**src/rtl/bic_param.sv**
```systemverilog
// Bit index counter for the UART receive path: counts bit boundaries across
// a parametrised frame and reports frame completion or abort.
module bic_param #(
  parameter int unsigned DATA_BITS = 8,
  parameter int unsigned PARITY_EN = 0,
  parameter int unsigned STOP_BITS = 1,
  parameter int unsigned SAMPLE_W  = 4,
  parameter int unsigned IDX_W     = 4
) (
  input  logic                clk,
  input  logic                rst,
  input  logic                enable,
  input  logic [SAMPLE_W-1:0] sample,
  input  logic                flag,
  output logic [IDX_W-1:0]    bit_idx,
  output logic                bit_strobe,
  output logic                char_rs,
  output logic                busy,
  output logic                abort_err
);

  localparam int unsigned FRAME = 1 + DATA_BITS + PARITY_EN + STOP_BITS;
  localparam logic [IDX_W-1:0] FRAME_IDX = IDX_W'(FRAME);

  if ((2 ** IDX_W) <= FRAME) begin : g_idx_w_check
    $error("bic_param: IDX_W too small to hold FRAME");
  end
  if (DATA_BITS < 5 || DATA_BITS > 9) begin : g_data_check
    $error("bic_param: DATA_BITS must be 5..9");
  end
  if (STOP_BITS < 1 || STOP_BITS > 2) begin : g_stop_check
    $error("bic_param: STOP_BITS must be 1..2");
  end
  if (PARITY_EN > 1) begin : g_parity_check
    $error("bic_param: PARITY_EN must be 0 or 1");
  end

  typedef enum logic [1:0] {
    IDLE  = 2'b00,
    COUNT = 2'b01,
    DONE  = 2'b10
  } state_t;

  state_t           state, state_next;
  logic [IDX_W-1:0] count, count_next, count_inc;
  logic             strobe_next, char_next, abort_next;
  logic             tick;

  assign tick      = enable & (sample == '1);
  assign count_inc = count + 1'b1;
  assign bit_idx   = count;
  assign busy      = (state == COUNT) || (state == DONE);

  always_ff @(posedge clk) begin
    if (rst) begin
      state      <= IDLE;
      count      <= '0;
      bit_strobe <= 1'b0;
      char_rs    <= 1'b0;
      abort_err  <= 1'b0;
    end else begin
      state      <= state_next;
      count      <= count_next;
      bit_strobe <= strobe_next;
      char_rs    <= char_next;
      abort_err  <= abort_next;
    end
  end

  // flag outranks everything, so it is decoded ahead of the state case.
  always_comb begin
    state_next  = state;
    count_next  = count;
    strobe_next = 1'b0;
    char_next   = 1'b0;
    abort_next  = 1'b0;
    if (flag) begin
      state_next = IDLE;
      count_next = '0;
      abort_next = (state == COUNT) || (state == DONE);
    end else begin
      case (state)
        IDLE: begin
          count_next = '0;
          if (tick) begin
            count_next  = {{(IDX_W-1){1'b0}}, 1'b1};
            strobe_next = 1'b1;
            state_next  = COUNT;
          end
        end
        COUNT: begin
          if (count > FRAME_IDX) begin
            count_next = '0;
            state_next = IDLE;
          end else if (tick) begin
            count_next  = count_inc;
            strobe_next = 1'b1;
            if (count_inc == FRAME_IDX) state_next = DONE;
          end
        end
        DONE: begin
          count_next = '0;
          char_next  = 1'b1;
          state_next = IDLE;
        end
        default: begin
          count_next = '0;
          state_next = IDLE;
        end
      endcase
    end
  end

endmodule

```
**config.mk**
```make
export PLATFORM = ihp-sg13g2
export DESIGN_NAME = bic_param
export DESIGN_NICKNAME = d
export VERILOG_FILES = /design/src/rtl/bic_param.sv
export SDC_FILE = /design/constraint.sdc
export NUM_CORES = 1
export LEC_CHECK = 0
export BUFFER_PORTS_ARGS = -buffer_cell sg13g2_buf_4
export CAP_MARGIN = 20
export CELL_PAD_IN_SITES_DETAIL_PLACEMENT = 1
export CELL_PAD_IN_SITES_GLOBAL_PLACEMENT = 1
export CORE_AREA = 25 25 88 91
export CTS_BUF_LIST = sg13g2_buf_16
export CTS_CLUSTER_DIAMETER = 120
export DETAILED_ROUTE_END_ITERATION = 16
export DIE_AREA = 0 0 113 116
export PLACE_DENSITY = 0.55
export RECOVER_POWER = 25
export SLEW_MARGIN = 0
export SYNTH_ARGS = -nofsm -noshare
export SYNTH_HDL_FRONTEND = slang
export SYNTH_SLANG_ARGS = --single-unit
```
**constraint.sdc**
```tcl
create_clock -name clk -period 1.23 [get_ports clk]
set_input_delay 0.246 -clock clk [delete_from_list [all_inputs] [get_ports clk]]
set_output_delay 0.246 -clock clk [all_outputs]
set_load 0.02 [all_outputs]
```
Word-level counts from Yosys, hierarchy flattened:

Index checks and enable logic that the tools add are counted.

* word-level logic and storage cells: 34
* output and inout port bits: 8
* register bits after elaboration: 9
* input port bits: 8

* mux-type cells: 13
* $lt $le $gt $ge: 1
* reductions and logical operators: 5
* bitwise operators: 2
* eq/ne operators: 7
* add/sub/neg operators: 1

Operators by type and width (count)
* $eq 4x4->1 const B: 2
* $mux 2: 4
* $mux 4: 2
* $pmux 4 s2: 1
* $add 4x1->4 const B: 1
* $gt 4x4->1 const B: 1
* $mux 1: 4
* $pmux 2 s2: 1
* $reduce_or 2->1: 2
* $ne 3x1->1 const B: 1
* $ne 3x2->1 const B: 1
* $reduce_and 3->1: 1
* $eq 2x1->1 const B: 1
* $eq 2x2->1 const B: 1
* $logic_not 2->1: 1
* $ne 2x2->1 const B: 1
* $pmux 1 s2: 1
* $and 1x1->1: 1
* $logic_or 1x1->1: 1
* $not 1->1: 1

Longest topological paths before layout:

Gate-level depths: netlist of run 1.

* depth in word-level cells: 6
* mapped depth: 4

Least setup slack after synthesis of run 1:

Ideal clock, no wire load.

* path kind: input to register
* from: input port enable
* to: register count[2], in the netlist bit_idx[2]
* path buffers: 0
* library setup time: 120 ps
* slack: 247 ps
* stages on the path: 4
* data required time: 1110 ps
* data arrival time: 863 ps
* path through: and4_1 and4_1 xor2_1 and4_1

* longest elaborated chain between the ends: 2

RTL lines
* start, declared: line 12 `input logic enable,`
* $and 1x1->1: line 49 `assign tick = enable & (sample == '1);`
* $ne 3x2->1 (no line)
* end signal, assigned: line 63 `count <= count_next;`
* end, declared: line 45 `logic [IDX_W-1:0] count, count_next, count_inc;`

No other way between the ends.
A chain may end at the register's enable or synchronous reset.

Final worst setup path of run 1:

Same ends and word-level chain as after synthesis.

==> results.txt, run 1 <==
FF+latch count, synth: 9
first-pass GRT wire length: 2.39 mm
DR vias: 338
port bufs: 15
DR WL Metal4: 1 um
# DRC: 0
Congestion Overflow GR: 0
largest family of logic cells by synthesized area: simple AND/OR/NAND/NOR gates
Final Cycle Share: 80.7%
setup tns final: 0 ps
Clock Power Share: 52.2%
vias in the first global route: 374
relative slew slack: 91.0%
synthesized area: 751 um2
nets@finish: 76
pwr/cell area: 766 nW/um2
xor/xnor cell area share of the yosys netlist: 5.80%
net switching fraction of the power: 12.7%
vias per std cell: 5.04
tap cells: 0
Final Skew: 0.168 ps
FF-to-FF Start: state[1]
CP Data Arrival Time: 990 ps
PostCTS Resize Cnt: 0
Mapped Cells: 40
WL final: 1.52 mm
Tot GR Track Use: 1.81%
RePlAce Congestion: 0.512
initial antenna violation count: 0
kind of critical path: in -> reg
pin count of the biggest net entering global routing: 8
Leak: 179 nW
Die X: 113 um
CP startpoint: enable
post-placement cell count: 63
Root Buffer: buf_16
maxcap violations: 0
Max Clk Rate: 1010 MHz
final setup vio count: 0
Finished Layout Cells: 67
worst-skew pair later-pin latency: 120 ps
Startpoint Class: input pin
fill cell count: 303
final worst path period need: 993 ps
CTS Buf Count: 3
most common cell after layout, fill and taps aside: buf_4
Switch Pwr: 0.111 mW
Row Count: 17
worst r2r path cells: 3
Die Area: 13100 um2
Final Max Tran Viols: 0
DP Wirelength: 1.27 mm
Yosys top cell by area: dfrbpq_1
hold_ws: 263 ps
CTS Buffer Depth: 2
# H-tree levels: 1
RSZ-0062 raised after global routing: no
Die H: 116 um
Seq pwr share: 45.3%
starting density of the core: 18.7%
first drt pass iteration count: 3
Final Hold Viols: 0
Pwr Total: 0.879 mW
CP required: 1230 ps
antenna diode count: 0
synth warn: 1
post-synthesis mux area share: 0%
Worst Hold Class: in -> reg
share of the yosys chip area belonging to registers: 58.7%
share of layout cells above drive strength 1: 22.4%
Worst VDD drop: 2.47 mV
Placeable Area: 4010 um2
reg-to-reg slack, setup: 290 ps
Comb pwr share: 2.4%
pin slew with the least headroom to its limit: 226 ps
most frequent cells in the layout: buf_4, dfrbpq_1, tiehi
post-CTS setup repair buffer count: 0
simple-gate share of the synthesized area: 23.7%
Int Power: 0.767 mW
Sink Count: 9
Avg Cell Area, Syn: 18.8 um2
clock slew seen by the registers of the worst setup and hold paths: 20 ps
wire length per cell: 22.7 um
Critical Path End Type: register
min-delay src: rst
DRT antenna net count: 0
Hold EP: char_rs
worst hold stages: 2
layout overhead on the synthesized area: 52.7%
wl on Metal2: 643 um
Compound-Gate Fraction of Synth Area: 9.42%
outcome: completed
CTS tree: built
max-fanout violation count: 0
initial DRC count: 31
Synth area leaders: dfrbpq_1, and4_1, xor2_1, a21oi_1, a21o_1
I/O pin count: 16
Critical Path Fanout Max: 4
distinct cell type count after synthesis: 17
fin util: 28.6%
Metal3 wire length: 876 um
hold buffer count at CTS: 0
worst r2r dst: bit_idx[0]
post-synth top area share: 58.7%
metrics by stage:
stage	worst slack, ps	instance area (um2)
after floorplan	247	809
after global placement	129	1030
after detailed placement	114	1030
after CTS	241	1170
after global routing	131	1150
final	237	1150
synth_stat cells:
cell / number
inv_1: 2
dfrbpq_1: 9
and4_1: 3
nor2_1: 3
a21o_1: 2
tiehi: 1
nor2b_1: 2
or2_1: 1
a21oi_1: 3
nand3b_1: 1
nand2_1: 2
o21ai_1: 2
and2_1: 1
nand3_1: 2
xor2_1: 3
nor3_1: 1
nor4_1: 2
area by class of cell:
cell class | count | area (um2) | area share [%]
Tie cell | 9 | 65.3 | 5.70
Clock buffer | 3 | 136 | 11.9
Sequential cell | 9 | 441 | 38.4
Timing Repair Buffer | 15 | 196 | 17.1
Multi-Input combinational cell | 28 | 292 | 25.5
Clock inverter | 1 | 5.44 | 0.475
Inverter | 2 | 10.9 | 0.949
cells by family after synthesis:
group | Yosys count
AND/OR/NAND/NOR | 18
AO/OA/AOI/OAI | 7
other | 1
buffers and inverters | 2
XOR/XNOR | 3
flip-flops | 9
registers in the layout, indices dropped and copies added, names as in the netlist:
name,flops
bit_idx,4
state,2
abort_err,1
bit_strobe,1
char_rs,1
metal layers:
metal / global-route usage, % / part of all wire, % / up-vias
Metal2: 3.62 / 42 / 144
Metal1: - / - / 192
Metal5: 0 / 0 / -
Metal4: 0 / 0.066 / 0
Metal3: 3.58 / 58 / 2
critical path, stage by stage:
cell    delay [ps]
buf_4           60
and4_1         200
and4_1         210
xor2_1         110
and4_1         160
power groups by stage:
stage | clock network [mW] | logic (mW) | registers, mW
6_report | 0.459 | 0.0214 | 0.398
5_1_grt | 0.482 | 0.0236 | 0.398
4_1_cts | 0.468 | 0.0214 | 0.398
3_5_place_dp | 0 | 0.0213 | 0.401
3_3_place_gp | 0 | 0.0211 | 0.401
2_1_floorplan | 0 | 0.00600 | 0.401
how the worst max path moves through the flow:
| stage | depth (start not counted) | end |
|---|---|---|
| 2_1_floorplan | 4 | bit_idx[2] |
| 3_3_place_gp | 4 | state[0] |
| 3_5_place_dp | 5 | bit_idx[2] |
| 4_1_cts | 5 | bit_idx[2] |
| 5_1_grt | 5 | state[1] |
| 6_report | 5 | bit_idx[2] |
Power figures use the tool's default switching activity.
==> inputs of run 2 (changes only) <==
PLACE_DENSITY = 0.57   (was 0.55)
clock period = 0.8 ns   (was 1.23 ns; I/O delays follow)
==> run 2 against run 1 <==
The flow now finishes with violations (negative setup slack). Clock skew about the same. Sequential power is 54% higher. Combinational power grew 120%. Flip-flop and latch count unchanged. Worst setup slack worse by 270 ps. Critical path depth is the same. Utilization increased by 5.2 points. Via count rose by 18%. Cell count is 28% higher. Non-clock buffer count up 19. Die area is the same. Critical endpoint unchanged. Largest cell class unchanged.
==> results.txt, run 2 (same netlist as run 1, synthesis figures left out) <==
outcome: finished, violations left
failing checks: negative setup slack
Row Count: 17 (unchanged)
Sink Count: 9 (unchanged)
final setup vio count: 2 (+2)
Critical Path End Type: register
initial DRC count: 16 (-48%)
pin count of the biggest net entering global routing: 7 (-1)
clock slew seen by the registers of the worst setup and hold paths: 20 ps (about the same)
Startpoint Class: input pin
reg-to-reg slack, setup: 20 ps (-270 ps)
Worst path depth: 5 (unchanged)
wire length per cell: 21.0 um (-7.5%)
Critical Path Fanout Max: 4 (unchanged)
CTS tree: built
CP Cell Sequence: buf_8 > and4_1 > and4_1 > xor2_1 > and4_1
CP Buf/Inv Count: 1 (unchanged)
Metal3 wire length: 877 um (+0.11%)
worst-skew pair later-pin latency: 120 ps (about the same)
DRT antenna net count: 0 (unchanged)
vias per std cell: 4.63 (-8.3%)
Critical Path Sink: bit_idx[2]
FF-to-FF Start: bit_idx[1]
RSZ-0062 raised after global routing: yes
Final Hold Viols: 0 (unchanged)
Die X: 113 um (unchanged)
wl on Metal2: 919 um (+43%)
worst r2r path cells: 5 (+2)
maxcap violations: 0 (unchanged)
WL final: 1.81 mm (+19%)
antenna diode count: 0 (unchanged)
Final Skew: 0.600 ps (+0.432 ps)
first drt pass iteration count: 2 (-1)
initial antenna violation count: 0 (unchanged)
DR WL Metal4: 8 um (+700%)
relative slew slack: 94.4% (+3.4 points)
final worst path period need: 833 ps
Tot GR Track Use: 2.01% (+0.20 points)
setup ws final: -33.0 ps (-270 ps)
port bufs: 15 (unchanged)
Placeable Area: 4010 um2 (unchanged)
CP required: 800 ps (-430 ps)
first-pass GRT wire length: 2.72 mm (+14%)
tap cells: 0 (unchanged)
post-placement cell count: 78 (+24%)
worst r2r dst: state[0]
hold buffer count at CTS: 0 (unchanged)
I/O pin count: 16 (unchanged)
CTS Buffer Depth: 2 (unchanged)
vias in the first global route: 406 (+8.6%)
fin util: 33.8% (+5.2 points)
Die H: 116 um (unchanged)
Worst VDD drop: 4.85 mV (+96%)
Crit path max-delay family: simple AND/OR/NAND/NOR gates
layout overhead on the synthesized area: 80.4%
kind of critical path: in -> reg
CTS Buf Count: 3 (unchanged)
Final Cycle Share: 104%
fill cell count: 300 (-0.99%)
slowest stage delay, CP: 190 ps (-20 ps)
max reg flops: 4 (unchanged)
CP max-delay cell: and4_1
CP startpoint: enable
RePlAce Congestion: 0.505 (-1.3%)
CP Data Arrival Time: 830 ps (-160 ps)
nets@finish: 95 (+25%)
DR vias: 398 (+18%)
Congestion Overflow GR: 0 (unchanged)
Final Max Tran Viols: 0 (unchanged)
most common cell after layout, fill and taps aside: buf_1
# DRC: 0 (unchanged)
pin slew with the least headroom to its limit: 140 ps (-86.3 ps)
Root Buffer: buf_16
most frequent cells in the layout: buf_1, buf_4, tiehi
Worst Hold Class: in -> reg
Max Clk Rate: 1200 MHz
starting density of the core: 18.7% (unchanged)
Leak: 167 nW (-6.7%)
Die Area: 13100 um2 (unchanged)
share of layout cells above drive strength 1: 26.7% (+4.4 points)
pwr/cell area: 1000 nW/um2 (+31%)
most used cell, CP: and4_1
max-fanout violation count: 0 (unchanged)
Finished Layout Cells: 86 (+28%)
# H-tree levels: 1 (unchanged)
-- run 2: per-layer routing --
layer	vias up	part of all wire, %	global-route usage, %
Metal2	164	51	4.50
Metal3	2	49	3.61
Metal5	-	0	0
Metal1	232	-	-
Metal4	0	0.44	0
-- run 2: repair_timing --
action | CTS | global route
resized for setup | 5 | 3
endpoints found under the hold margin | 0 | 0
pin swaps | 4 | 5
setup buffers | 4 | 3
endpoints found under the setup margin | 6 | 9
-- run 2: how the worst min path moves through the flow --
stage                  start       to  slack [ps]  cells past startpoint
detailed placement  state[0]  char_rs         300                      1
finish                   rst  char_rs         250                      3
floorplan                rst  char_rs         220                      1
CTS                      rst  char_rs         250                      3
global placement    state[0]  char_rs         300                      1
global route             rst  char_rs         260                      3
-- run 2: power breakdown --
| part | internal [mW] | switching (mW) |
|---|---|---|
| logic | 0.0309 | 0.0167 |
| registers | 0.612 | 0.000516 |
| clock network | 0.548 | 0.151 |
| total | 1.19 | 0.168 |
-- run 2: final cells by class --
| type | count | area [um2] | area share [%] |
|---|---|---|---|
| Sequential cell | 9 | 443 | 32.7 |
| Clock buffer | 3 | 136 | 10.0 |
| Inverter | 2 | 10.9 | 0.803 |
| Clock inverter | 1 | 5.44 | 0.402 |
| Timing Repair Buffer | 34 | 379 | 28.0 |
| Tie cell | 9 | 65.3 | 4.82 |
| Multi-Input combinational cell | 28 | 316 | 23.3 |
-- run 2: stage by stage --
stage | setup TNS (ps) | power (mW) | setup WS, ps | cell area [um2] | hold slack, ps
final | -37.6 | 1.36 | -33.0 | 1360 | 255
after global routing | -389 | 1.40 | -78.1 | 1360 | 261
after CTS | -69.8 | 1.38 | -35.9 | 1350 | 249
after detailed placement | -943 | 0.654 | -192 | 1140 | 298
after global placement | -864 | 0.653 | -182 | 1140 | 302
after floorplan | -152 | 0.626 | -81.7 | 809 | 216
-- run 2: worst reg2reg max path, delay by kind of cell (launching register included) --
kind                   cells  stage delay, ps
AO/OA/AOI/OAI              2             180
buffers and inverters      1             100
AND/OR/NAND/NOR            2             160
flip-flops                 1             210
==> inputs of run 3 (changes only) <==
PLACE_DENSITY = 0.55   (was 0.57)
clock period = 0.9 ns   (was 0.8 ns; I/O delays follow)
==> run 3 against run 2 <==
The run now ends clean. Count of clock-buffer cells in the layout unchanged. Sequential share of layout area up 2.0 points. Clock power shrank 11%. Total power down 11%. Worst setup slack improved by 66 ps. Via count fell by 11%. Utilization shrank 2.0 points. Largest cell class unchanged. Largest power group unchanged.
==> results.txt, run 3 (same netlist as run 1, synthesis figures left out) <==
relative slew slack: 94.6% (+0.16 points)
layout overhead on the synthesized area: 69.8%
vias in the first global route: 397 (-2.2%)
first-pass GRT wire length: 2.43 mm (-11%)
CP required: 900 ps (+100 ps)
Die Area: 13100 um2 (unchanged)
clock slew seen by the registers of the worst setup and hold paths: 20 ps (about the same)
pwr/cell area: 945 nW/um2 (-5.8%)
Sink Count: 9 (unchanged)
initial DRC count: 6 (-10)
Placeable Area: 4010 um2 (unchanged)
outcome: completed
initial antenna violation count: 0 (unchanged)
CTS Buf Count: 3 (unchanged)
Leak: 173 nW (+3.6%)
antenna diode count: 0 (unchanged)
RePlAce Congestion: 0.519 (+2.6%)
DRT antenna net count: 0 (unchanged)
worst-skew pair later-pin latency: 120 ps (about the same)
Congestion Overflow GR: 0 (unchanged)
DR vias: 353 (-11%)
# H-tree levels: 1 (unchanged)
post-CTS setup repair buffer count: 0 (-4)
Tot GR Track Use: 1.80% (-0.21 points)
first drt pass iteration count: 2 (unchanged)
wl on Metal2: 735 um (-20%)
port bufs: 15 (unchanged)
post-place setup slack: -111 ps (+80.6 ps)
Max Clk Rate: 1150 MHz
# DRC: 0 (unchanged)
Final Max Tran Viols: 0 (unchanged)
nets@finish: 87 (-8.4%)
WL final: 1.64 mm (-9.0%)
Die X: 113 um (unchanged)
I/O pin count: 16 (unchanged)
max-fanout violation count: 0 (unchanged)
fin util: 31.8% (-2.0 points)
Final Skew: 0.344 ps (-0.255 ps)
wire length per cell: 21.1 um (+0.30%)
Critical Path End Type: register
Final Hold Viols: 0 (unchanged)
share of layout cells above drive strength 1: 24.4% (-2.4 points)
CTS Buffer Depth: 2 (unchanged)
Row Count: 17 (unchanged)
CTS tree: built
Final Cycle Share: 96.3%
DR WL Metal4: 0 um (-100%)
most common cell after layout, fill and taps aside: buf_1
starting density of the core: 18.7% (unchanged)
final setup vio count: 0 (-2)
final worst path period need: 867 ps
pin count of the biggest net entering global routing: 8 (+1)
setup ws final: 33.3 ps (+66.3 ps)
Worst VDD drop: 6.04 mV (+24%)
Critical Path Fanout Max: 4 (unchanged)
Metal3 wire length: 906 um (+3.3%)
Root Buffer: buf_16
maxcap violations: 0 (unchanged)
vias per std cell: 4.53 (-2.2%)
pin slew with the least headroom to its limit: 136 ps (-4.09 ps)
fill cell count: 291 (-3.0%)
DP Wirelength: 1.36 mm
CP Data Arrival Time: 870 ps (+40 ps)
tap cells: 0 (unchanged)
kind of critical path: in -> reg
Die H: 116 um (unchanged)
Worst Hold Class: in -> reg
most frequent cells in the layout: buf_1, buf_4, tiehi
Startpoint Class: input pin
max reg flops: 4 (unchanged)
## run 3: changes by cell type in the layout (fill, tap and decap cells not counted), sizes merged
| cell | change |
|---|---|
| buf | -8 |
## run 3: worst paths after layout
kind / end / startpoint / slack (ps) / cells past startpoint
worst max-delay path: bit_idx[2] / enable / 30 / 5
worst min-delay path: char_rs / rst / 270 / 3
worst min register to register: bit_idx[3] / bit_idx[3] / 310 / 2
worst max register to register: state[0] / bit_idx[0] / 70 / 5
## run 3: metal layers
layer	part of all wire [%]	track usage, %
Metal2	45	3.13
Metal3	55	3.95
Metal4	0	0
Metal5	0	0
## run 3: power by group
group	total, mW	switching (mW)	internal, mW
clock	0.620	0.133	0.487
combinational	0.0399	0.0134	0.0265
sequential	0.545	0.000704	0.544
total	1.21	0.147	1.06
## run 3: area by class of cell
type	count	area (um2)	area share [%]
Sequential cell	9	443	34.7
Timing Repair Buffer	26	312	24.5
Multi-Input combinational cell	28	303	23.8
Clock buffer	3	136	10.7
Tie cell	9	65.3	5.12
Inverter	2	10.9	0.853
Clock inverter	1	5.44	0.427
## run 3: through the flow
step / area [um2] / cells / hold WS, ps / power, mW / TNS, ps
after floorplan: 809 / 48 / 236 / 0.557 / -1.71
after CTS: 1260 / 78 / 268 / 1.21 / 0
after detailed placement: 1120 / 74 / 316 / 0.582 / -394
after global placement: 1120 / 74 / 309 / 0.581 / -284
final: 1280 / 78 / 270 / 1.21 / 0
after global routing: 1280 / 78 / 277 / 1.24 / -49.0
## run 3: critical path: stages
cell and delay (ps):
buf_8 50, and4_1 190, and4_1 190, xor2_1 110, and4_1 150
## run 3: what timing repair did
| action | CTS | global route |
|---|---|---|
| endpoints found under the setup margin | 0 | 3 |
| resized for setup | 0 | 5 |
| hold buffers | 0 | 0 |
